`config.mk`:
```
export PLATFORM = ihp-sg13g2
export DESIGN_NAME = simd_issue_throttle
export DESIGN_NICKNAME = d
export VERILOG_FILES = /design/src/rtl/simd_issue_throttle.sv
export SDC_FILE = /design/constraint.sdc
export NUM_CORES = 1
export LEC_CHECK = 0
export BUFFER_PORTS_ARGS = -buffer_cell sg13g2_buf_2
export CORE_MARGIN = 24
export CORE_UTILIZATION = 47
export DETAILED_ROUTE_END_ITERATION = 10
export PLACE_DENSITY = 0.83
export SLEW_MARGIN = 20
export SYNTH_ARGS = -nofsm -noshare
export SYNTH_HDL_FRONTEND = slang
export SYNTH_SLANG_ARGS = --single-unit
```
`constraint.sdc`:
```
create_clock -name i_clk -period 2.3 [get_ports i_clk]
set_input_delay 0.46 -clock i_clk [delete_from_list [all_inputs] [get_ports i_clk]]
set_output_delay 0.46 -clock i_clk [all_outputs]
set_load 0.03 [all_outputs]
```
`src/rtl/simd_issue_throttle.sv`:
```
// simd_issue_throttle: issue gate between the warp index stage and the SIMD ALUs.
// It passes instructions through combinationally and enforces a global in-flight
// limit and a per-warp in-flight limit. It retires up to N_COMMIT commits per cycle.
// It signals block completion once the last instruction has issued and drained.
// Ports:
//   i_clk, i_rst                        clock, asynchronous active-high reset
//   src_rdy/src_ack                     upstream handshake
//   i_pc, i_warpid, i_payload, i_islast instruction fields
//   inst_rdy/inst_ack                   issue handshake to the ALU
//   o_pc, o_warpid, o_payload           combinational copies of the instruction fields
//   i_commit_dval, i_commit_warpid      per-port commit strobes and warp ids
//   fin_rdy/fin_ack                     block-complete handshake
//   o_busy, o_n_pending, o_underflow    status: per-warp busy, global count, sticky underflow
module simd_issue_throttle #(
    parameter int N_INST = 16,
    parameter int MAX_WARP = 8,
    parameter int PBW = 64,
    parameter int N_PENDING = 4,
    parameter int N_PENDING_WARP = 2,
    parameter int N_COMMIT = 2,
    localparam int INST_BW = $clog2(N_INST + 1),
    localparam int WID_BW = $clog2(MAX_WARP),
    localparam int GBW = $clog2(N_PENDING + 1),
    localparam int PWBW = $clog2(N_PENDING_WARP + 1)
) (
    input  logic                       i_clk,
    input  logic                       i_rst,
    input  logic                       src_rdy,
    output logic                       src_ack,
    input  logic [INST_BW-1:0]         i_pc,
    input  logic [WID_BW-1:0]          i_warpid,
    input  logic [PBW-1:0]             i_payload,
    input  logic                       i_islast,
    output logic                       inst_rdy,
    input  logic                       inst_ack,
    output logic [INST_BW-1:0]         o_pc,
    output logic [WID_BW-1:0]          o_warpid,
    output logic [PBW-1:0]             o_payload,
    input  logic [N_COMMIT-1:0]        i_commit_dval,
    input  logic [N_COMMIT*WID_BW-1:0] i_commit_warpid,
    output logic                       fin_rdy,
    input  logic                       fin_ack,
    output logic [MAX_WARP-1:0]        o_busy,
    output logic [GBW-1:0]             o_n_pending,
    output logic                       o_underflow
);
    typedef enum logic [1:0] {RUN, DRAIN, DONE} state_e;
    state_e state_q, state_d;
    logic [GBW-1:0] gcnt_q, gcnt_d;
    logic [PWBW-1:0] wcnt_q [MAX_WARP];
    logic [PWBW-1:0] wcnt_d [MAX_WARP];
    logic underflow_q, underflow_d;
    logic blocked, issue;

    assign o_pc = i_pc;
    assign o_warpid = i_warpid;
    assign o_payload = i_payload;
    assign fin_rdy = state_q == DONE;
    assign o_n_pending = gcnt_q;
    assign o_underflow = underflow_q;

    // Only registered counts gate issue, so a commit frees credit one cycle later.
    always_comb begin
        blocked = (int'(gcnt_q) == N_PENDING) || (int'(wcnt_q[i_warpid]) == N_PENDING_WARP);
        inst_rdy = (state_q == RUN) && src_rdy && !blocked;
        src_ack = inst_rdy && inst_ack;
        issue = src_ack;
    end

    // Each warp nets its same-cycle issue against the commits naming it.
    // A count that would go negative clamps at 0 and flags underflow.
    always_comb begin : counters
        int dec, avail, g;
        underflow_d = underflow_q;
        g = int'(gcnt_q) + int'(issue);
        for (int p = 0; p < N_COMMIT; p++)
            g -= int'(i_commit_dval[p]);
        for (int w = 0; w < MAX_WARP; w++) begin
            dec = 0;
            for (int p = 0; p < N_COMMIT; p++)
                dec += int'(i_commit_dval[p] && i_commit_warpid[p*WID_BW +: WID_BW] == WID_BW'(w));
            avail = int'(wcnt_q[w]) + int'(issue && i_warpid == WID_BW'(w));
            underflow_d |= dec > avail;
            wcnt_d[w] = dec > avail ? '0 : PWBW'(avail - dec);
        end
        underflow_d |= g < 0;
        gcnt_d = g < 0 ? '0 : GBW'(g);
    end

    // Using the next-state count lets an islast issue that drains in the same cycle go straight to DONE.
    always_comb begin
        state_d = (state_q == RUN && issue && i_islast) ? (gcnt_d == '0 ? DONE : DRAIN)
                : (state_q == DRAIN && gcnt_d == '0) ? DONE
                : (state_q == DONE && fin_ack) ? RUN
                : state_q;
    end

    always_comb begin
        o_busy = '0;
        for (int w = 0; w < MAX_WARP; w++)
            o_busy[w] = wcnt_q[w] != '0;
    end

    always_ff @(posedge i_clk or posedge i_rst) begin
        if (i_rst) begin
            state_q <= RUN;
            gcnt_q <= '0;
            underflow_q <= 1'b0;
            for (int w = 0; w < MAX_WARP; w++)
                wcnt_q[w] <= '0;
        end else begin
            state_q <= state_d;
            gcnt_q <= gcnt_d;
            underflow_q <= underflow_d;
            for (int w = 0; w < MAX_WARP; w++)
                wcnt_q[w] <= wcnt_d[w];
        end
    end
endmodule

```
==> results.md, run 1 <==
- DR WL Metal3: approximately 3.9 mm
- Final hold vios: 0
- Via density: 6.56
- Syn avg cell area: 11.6 µm²
- Crit Path Class: input pin to output pin
- Most frequent cells in the layout: nor2_1 (47), buf_2 (34), nand2_1 (24)
- PwrDens: approximately 200 mW/mm²
- I/O pins: approximately 170
- CTS tree: built
- Antenna Cells: 0
- HP Class: register to register
- Share of cells above drive strength 1: between 10 and 15%
- Top cells by area, synth: dfrbpq_1 (24%), buf_1 (12%), nor2_1 (7.5%)
- Most used cell, CP: buf_2
- Clock sink count: 22
- Total Metal4 wirelength after detailed routing: roughly 420 µm
- Worst slew pin tran: between 0.3 and 0.4 ns
- Max IR drop VDD: ~1300 µV
- Post-synthesis register bit count: 22
- Area of placed instances: 0.00431 mm²
- Tmin final: 2.01 ns
- Count of cell types in the netlist: 31
- Fin. max-slew vios: 0
- CP endpoint kind: output pin
- Family with the most delay on the worst path: multiplexers
- Clk Latency, worst-skew pair: around 0.19 ns
- Critical Path RT: around 1.8 ns
- Num CTS Buffers: 5
- Static leakage: between 300 and 400 nW
- CP Buf/Inv Count: 4
- Initial Util: 49.2%
- Final net count: 449
- Post-synth top area share: 23.6%
- Metal2 WL: roughly 4.5 mm
- Fin area: ~0.0044 mm²
- Largest area contributor in the netlist: dfrbpq_1
- Core area: 0.00930 mm²
- Global-route wire length before repair: 14.5 mm
- # DRC: 0
- Worst-path fanout max: 7
- RSZ-0062 raised after global routing: no
- Setup TNS: 0 ns
- CP startpoint: i_warpid[2]
- Clk slew on worst S/H paths: 0.04 ns
- Max incr delay on CP: 0.32 ns
- Die width: 147 µm
- Commonest non-fill, non-tap cell in the layout: nor2_1
- Critical-path cell list: buf_2 -> buf_1 -> mux4_1 -> mux2_1 -> nand2_1 -> inv_1 -> buf_2
- Full die area: ~0.021 mm²
- Root Driver: buf_4
- Vias in the first global route: 2,434
- 1st-iter DRT viols: around 150
- Layout area overhead: -3.93%
- Postcts setup bufs: 0
- First drt pass iteration count: 4
- Dpl hpwl: 7.34 mm
- Final period utilization: a little under 90%
- Run status: finished, final reports clean
- Worst-case clock skew: 0.00367 ns
- Worst setup SP type: input pin
- Hold Path Origin: state_q[0]
- Die height: around 150 µm
- YS warnings: 1
- Max cap viols: 0
- F_max: a little under 500 MHz
- GP Congestion: 0.539
- Port bufs: 34
- Post-DRT Antenna Nets: 0
- Pin count of the biggest net entering global routing: 9
- Vias post-DR: 2,380
- RR Startpoint: wcnt_q[5]
- Setup-failing EPs final: 0
- Syn Nets: 480
- PostCTS Resize Cnt: 0
- Post-synthesis cell count: roughly 400
- Total Wirelength: about 8.9 mm
- Gr ovfl total: 0
- Hold WS: roughly 0.33 ns
- WP data arrival: 1.55 ns
- CP max-delay cell: mux4_1
- Slew margin rel.: 84.9%
- Initial antenna violation count: 0
- Mapped Area: ~0.0046 mm²
- Htree depth: 2
- Tap Cells: 0
- Post-CTS Hold Buffers: 0
- DR WL/cell: approximately 24 µm
- Seq/Total Area, Yosys: 23.6%
- Total Routing Usage GR: 5.71%
- Rows: 25
- Deepest clock path buffer count: 2
- Max-fanout violation count: 0
- Synth Flop Type: dfrbpq_1
[state kept, by name, summed over array words and instances, names as in the netlist]
name	flops
o_underflow	1
state_q	2
wcnt_q	16
o_n_pending	3
[logic make-up after synthesis]
family	after synthesis	share of synthesized area [%]
simple gates	197	38.3
buf+inv	98	16.0
compound gates	47	10.4
flops	22	23.6
xor+xnor	19	6.03
mux	11	5.68
[layout make-up]
type | instances | area, µm²
inverters | 17 | 92.5
flip-flops and latches | 22 | 1080
multi-input cells | 274 | 2760
clock buffers | 5 | 72.6
clock inverters | 2 | 10.9
repair buffers | 43 | 374
fillers | 589 | 4910
[Yosys cell counts, types with 7 or more instances]
library cell	count
or2_1	16
nor2_1	47
nand4_1	14
nor3_1	11
inv_1	17
buf_1	77
mux2_1	8
xnor2_1	16
and2_1	12
nand2_1	24
dfrbpq_1	22
nand3_1	19
a21oi_1	17
nand2b_1	19
a221oi_1	7
nor2b_1	18
o21ai_1	18
[report_power, final]
part           internal [W]  total [W]  switching [W]
Combinational     0.0000792   0.000175      0.0000963
Sequential         0.000534   0.000550      0.0000158
Clock             0.0000828   0.000172      0.0000889
[tightest hold or removal path, cell delays in order, from the launching register on]
cell and delay (ns):
dfrbpq_1 0.19, inv_1 0.04, a22oi_1 0.06
[through the flow]
step	util, %	instances	power (W)	setup WS (ns)
after floorplan	-	394	0.000764	0.516
after global placement	46.3	356	0.000727	0.299
after detailed placement	46.3	356	0.000733	0.201
after CTS	47.2	363	0.000903	0.284
after global routing	47.2	363	0.000940	0.194
final	47.2	363	0.000897	0.289
[per-layer routing]
layer	track usage, %	vias to the layer above	share of wire (%)
Metal5	0	-	0
Metal4	0.616	0	4.7
Metal3	9.00	93	44
Metal2	13.8	1073	51
Metal1	-	1214	-
[path summary, 6_finish.rpt]
path | cells after the start | endpoint | slack (ns)
worst max-delay path | 7 | src_ack | 0.29
worst min-delay path | 2 | state_q[0] | 0.33
worst max register to register | 8 | wcnt_q[5] | 0.51
worst min register to register | 2 | state_q[0] | 0.33
max in group asynchronous | 3 | wcnt_q[13] | 1.34
min in group asynchronous | 2 | o_n_pending[0] | 0.64
No activity file was read; power rests on OpenSTA's default activity.
==> run 2: changes to the inputs <==
Settings changed: RECOVER_POWER set to 100.
==> run 2 against run 1 <==
  * Register-to-register slack about the same
  * Die area unchanged
  * Design area down 0.79%
  * Sequential power about the same
  * Critical path depth unchanged
  * Core utilization down 0.37 points
  * Critical path type unchanged
==> results.md, run 2 (same netlist as run 1, synthesis figures left out) <==
- Run status: finished, final reports clean
- Total Routing Usage GR: 5.71% (unchanged)
- Max reg flops: 16 (unchanged)
- Final net count: 449 (unchanged)
- Fin area: 0.00436 mm² (-0.79%)
- Family with the most delay on the worst path: buffers and inverters
- Slew margin rel.: 84.9% (about the same)
- Crit path depth: 7 (unchanged)
- Tmin final: 2.08 ns (+0.0684 ns)
- Reg with most FFs: wcnt_q
- Fin. max-slew vios: 0 (unchanged)
- Most frequent cells in the layout: nor2_1 (47), buf_1 (28), nand2_1 (24)
- Commonest non-fill, non-tap cell in the layout: nor2_1
- Post-CTS Hold Buffers: 0 (unchanged)
- Crit Path Class: input pin to output pin
- Max IR drop VDD: 1300 µV (-3.1%)
- Final hold vios: 0 (unchanged)
- CP startpoint: i_warpid[2]
- Via density: 6.54 (-0.25%)
- Initial antenna violation count: 0 (unchanged)
- Max incr delay on CP: 0.31 ns (about the same)
- Core area: 0.00930 mm² (unchanged)
- DR WL/cell: 24.4 µm (about the same)
- RR Startpoint: wcnt_q[5]
- # DRC: 0 (unchanged)
- Setup TNS: 0 ns (unchanged)
- F_max: 481 MHz (-3.3%)
- Rows: 25 (unchanged)
- Max cap viols: 0 (unchanged)
- Post-DRT Antenna Nets: 0 (unchanged)
- CTS tree: built
- Worst slew pin tran: 0.379 ns (+0.0000441 ns)
- Dpl hpwl: 7.34 mm (unchanged)
- Static leakage: 319 nW (+0.14%)
- First drt pass iteration count: 4 (unchanged)
- Postcts setup bufs: 0 (unchanged)
- 1st-iter DRT viols: 160 (+7.4%)
- Initial Util: 49.2% (unchanged)
- Clk slew on worst S/H paths: 0.05 ns (about the same)
- HP Class: register to register
- GP Congestion: 0.539 (unchanged)
- PostCTS Resize Cnt: 0 (unchanged)
- I/O pins: 173 (unchanged)
- Worst-path fanout max: 7 (unchanged)
- PwrDens: 205 mW/mm² (+0.25%)
- Seq. cell area: 0.00108 mm² (unchanged)
- Pin count of the biggest net entering global routing: 9 (unchanged)
- Global-route wire length before repair: 14.5 mm (unchanged)
- Critical Path RT: 1.84 ns (about the same)
- Flop-to-flop setup slack: 0.50 ns (about the same)
- Worst setup SP type: input pin
- Worst-case clock skew: 0.00372 ns (+0.0000488 ns)
- Full die area: 0.0215 mm² (unchanged)
- RSZ-0062 raised after global routing: no
- CP max-delay cell: mux4_1
- Vias in the first global route: 2,434 (unchanged)
- Die width: 147 µm (unchanged)
- Area of placed instances: 0.00431 mm² (unchanged)
- Final period utilization: 90.4% (+3.0 points)
- FF-to-FF End: wcnt_q[5]
- CP Buf/Inv Count: 4 (unchanged)
- Tap Cells: 0 (unchanged)
- Die height: 147 µm (unchanged)
- CP endpoint kind: output pin
- Gr ovfl total: 0 (unchanged)
- Total Wirelength: 8.86 mm (about the same)
- Most used cell, CP: buf_1
- WP data arrival: 1.62 ns (+0.07 ns)
- Htree depth: 2 (unchanged)
- Worst Hold Depth: 2 (unchanged)
- Max-fanout violation count: 0 (unchanged)
- Setup-failing EPs final: 0 (unchanged)
- Clk Latency, worst-skew pair: 0.20 ns (about the same)
- Multi-input gate area: 0.00276 mm² (unchanged)
- Layout area overhead: -4.68%
- Port bufs: 34 (unchanged)
- Critical-path cell list: buf_1 -> buf_1 -> mux4_1 -> mux2_1 -> nand2_1 -> inv_1 -> buf_1
- End point of the critical path: src_ack
- Cells on worst reg2reg path: 8 (unchanged)
- Deepest clock path buffer count: 2 (unchanged)
- Fillers: 594 (+0.85%)
- Antenna Cells: 0 (unchanged)
- Clock sink count: 22 (unchanged)
- Num CTS Buffers: 5 (unchanged)
- Vias post-DR: 2,374 (-0.25%)
- Root Driver: buf_4
- Share of cells above drive strength 1: 6.34% (-5.2 points)
-- run 2: layout make-up --
cell class,instances,share of cell area (%)
inverter,17,2.12
timing repair buffer,43,7.79
multi-input combinational,274,63.4
sequential,22,24.7
clock buffer,5,1.67
clock inverter,2,0.250
-- run 2: stage by stage --
step	hold slack (ns)	setup slack, ns	power (W)	std cells	util [%]
after floorplan	0.287	0.516	0.000764	394	-
after global placement	0.308	0.299	0.000727	356	46.3
after detailed placement	0.315	0.201	0.000733	356	46.3
after CTS	0.329	0.284	0.000903	363	47.2
after global routing	0.351	0.116	0.000935	363	46.8
final	0.326	0.220	0.000893	363	46.8
-- run 2: worst register-to-register path, stage by stage (launching register included) --
cell      delay (ns)
dfrbpq_1        0.24
nor2b_1         0.11
mux4_1          0.21
a221oi_1        0.32
nand4_1         0.37
or2_1           0.20
and3_1          0.09
o21ai_1         0.09
o21ai_1         0.05
-- run 2: power by group --
group          switching, W  total [W]  internal, W
clock             0.0000897   0.000173    0.0000828
sequential        0.0000157   0.000550     0.000534
combinational     0.0000953   0.000170    0.0000745
total              0.000201   0.000893     0.000692
-- run 2: how the worst min path moves through the flow --
stage / from / end / slack (ns)
floorplan: wcnt_q[15] / wcnt_q[14] / 0.29
global placement: wcnt_q[3] / wcnt_q[3] / 0.31
detailed placement: state_q[0] / state_q[0] / 0.32
CTS: state_q[0] / state_q[0] / 0.33
global route: state_q[0] / state_q[0] / 0.35
finish: wcnt_q[15] / wcnt_q[14] / 0.33
-- run 2: routing by layer --
layer | share of wire (%) | wire (µm) | track usage [%]
Metal2 | 51 | 4490 | 13.8
Metal3 | 44 | 3920 | 9.00
Metal4 | 5.0 | 443 | 0.616
Metal5 | 0 | 0 | 0
==> run 3: changes to the inputs <==
==> constraint.sdc (replaced) <==
create_clock -name i_clk -period 2.3 [get_ports i_clk]
set_input_delay 0.46 -clock i_clk [delete_from_list [all_inputs] [get_ports i_clk]]
set_output_delay 0.46 -clock i_clk [all_outputs]
set_load 0.05 [all_outputs]
==> run 3 against run 2 <==
  * Clock-buffer cell count is the same
  * Critical path depth decreased by 2
  * Global-route usage is 0.065 points lower
  * First-iteration DRC count increased by 20%
  * Core utilization grew 0.078 points
  * Sequential power about the same
  * Clock skew fell by 0.0017 ns
==> results.md, run 3 (same netlist as run 1, synthesis figures left out) <==
- Initial antenna violation count: 0 (unchanged)
- Metal2 WL: 4.46 mm (-0.53%)
- Full die area: 0.0215 mm² (unchanged)
- Vias post-DR: 2,377 (+0.13%)
- Clk Latency, worst-skew pair: 0.19 ns (about the same)
- Worst-case clock skew: 0.00203 ns (-0.00168 ns)
- GP Congestion: 0.539 (about the same)
- Rows: 25 (unchanged)
- Final period utilization: 88.4% (-2.0 points)
- Fillers: 586 (-1.3%)
- RSZ-0062 raised after global routing: no
- HP Class: register to register
- Antenna Cells: 0 (unchanged)
- Die height: 147 µm (unchanged)
- # DRC: 0 (unchanged)
- Multi-input gate area: 0.00276 mm² (unchanged)
- Max IR drop VDD: 2670 µV (+110%)
- Worst slew pin tran: 0.381 ns (+0.00231 ns)
- Pin count of the biggest net entering global routing: 9 (unchanged)
- Num CTS Buffers: 5 (unchanged)
- PwrDens: 207 mW/mm² (+0.79%)
- Max-fanout violation count: 0 (unchanged)
- CP endpoint kind: output pin
- Layout area overhead: -4.53%
- Gr ovfl total: 0 (unchanged)
- Tmin final: 2.03 ns (-0.0464 ns)
- Max reg flops: 16 (unchanged)
- Root Driver: buf_4
- Crit Path Class: input pin to output pin
- Postcts setup bufs: 0 (unchanged)
- PnR worst setup slack: 0.267 ns (+0.0464 ns)
- Vias in the first global route: 2,303 (-5.4%)
- Total Metal4 wirelength after detailed routing: 447 µm (+0.90%)
- Dpl ws: 0.217 ns (+0.0152 ns)
- I/O pins: 173 (unchanged)
- DR WL/cell: 24.2 µm (-0.66%)
- Final hold vios: 0 (unchanged)
- Setup TNS: 0 ns (unchanged)
- Dpl cells: 357 (+0.28%)
- Post-DRT Antenna Nets: 0 (unchanged)
- F_max: 492 MHz (+2.3%)
- Tap Cells: 0 (unchanged)
- First drt pass iteration count: 4 (unchanged)
- Port bufs: 34 (unchanged)
- Core area: 0.00930 mm² (unchanged)
- Hold WS: 0.325 ns (-0.00119 ns)
- Worst-path fanout max: 5 (-2)
- Run status: finished, final reports clean
- Clock sink count: 22 (unchanged)
- Fin. max-slew vios: 0 (unchanged)
- CTS tree: built
- Total Routing Usage GR: 5.64% (-0.065 points)
- Post-CTS Hold Buffers: 0 (unchanged)
- Via density: 6.53 (-0.15%)
- Final Non-Filler Cells: 364 (+0.28%)
- Final net count: 450 (+0.22%)
- Setup-failing EPs final: 0 (unchanged)
- Max cap viols: 0 (unchanged)
- Deepest clock path buffer count: 2 (unchanged)
- Die width: 147 µm (unchanged)
- Seq. cell area: 0.00108 mm² (unchanged)
- Static leakage: 321 nW (+0.66%)
- Critical Path RT: 1.84 ns (about the same)
- Clk slew on worst S/H paths: 0.04 ns (about the same)
- 1st-iter DRT viols: 192 (+20%)
- Htree depth: 2 (unchanged)
- DR WL Metal3: 3.91 mm (-0.33%)
- Share of cells above drive strength 1: 6.32% (-0.017 points)
- Fin util: 46.9% (+0.078 points)
- Slew margin rel.: 84.8% (-0.092 points)
- Most frequent cells in the layout: nor2_1 (47), buf_1 (29), nand2_1 (24)
- PostCTS Resize Cnt: 0 (unchanged)
- Dpl hpwl: 7.33 mm (-0.15%)
- Worst setup SP type: input pin
- Reg with most FFs: wcnt_q
- Total Wirelength: 8.82 mm (-0.38%)
- Global-route wire length before repair: 14.2 mm (-2.2%)
- WP data arrival: 1.57 ns (-0.05 ns)
- Initial Util: 49.2% (unchanged)
- Commonest non-fill, non-tap cell in the layout: nor2_1
[run 3: worst max-delay path, cell delays in order]
cell,delay [ns]
buf_1,0.16
mux4_1,0.30
a221oi_1,0.33
and2_1,0.17
buf_2,0.15
[run 3: stage by stage]
| step | instance area, µm² | power [W] |
|---|---|---|
| after detailed placement | 4310 | 0.000747 |
| after global routing | 4360 | 0.000945 |
| after global placement | 4310 | 0.000743 |
| after CTS | 4400 | 0.000915 |
| final | 4360 | 0.000901 |
| after floorplan | 4570 | 0.000823 |
[run 3: routing by layer]
layer / vias up / part of all wire, % / global-route usage (%)
Metal1: 1215 / - / -
Metal2: 1069 / 51 / 14.0
Metal3: 93 / 44 / 8.77
Metal4: 0 / 5.1 / 0.467
Metal5: - / 0 / 0
[run 3: report_power, final]
part	total, W	internal [W]	switching [W]
clock	0.000166	0.0000827	0.0000833
sequential	0.000550	0.000535	0.0000155
combinational	0.000185	0.0000743	0.000111
[run 3: cell type report]
| cell class | count | share of cell area (%) |
|---|---|---|
| clock buffer | 5 | 1.66 |
| clock inverter | 2 | 0.249 |
| inverter | 17 | 2.12 |
| multi-input combinational | 274 | 63.3 |
| sequential | 22 | 24.7 |
| timing repair buffer | 44 | 7.94 |
[run 3: path summary, 6_finish.rpt]
check / startpoint / endpoint / slack [ns] / cells after the start
max: i_warpid[2] / inst_rdy / 0.27 / 5
min: wcnt_q[3] / wcnt_q[3] / 0.32 / 2
max reg2reg: wcnt_q[5] / wcnt_q[5] / 0.49 / 8
min reg2reg: wcnt_q[3] / wcnt_q[3] / 0.32 / 2
max in group asynchronous: i_rst / wcnt_q[13] / 1.36 / 3
min in group asynchronous: i_rst / o_n_pending[0] / 0.63 / 2
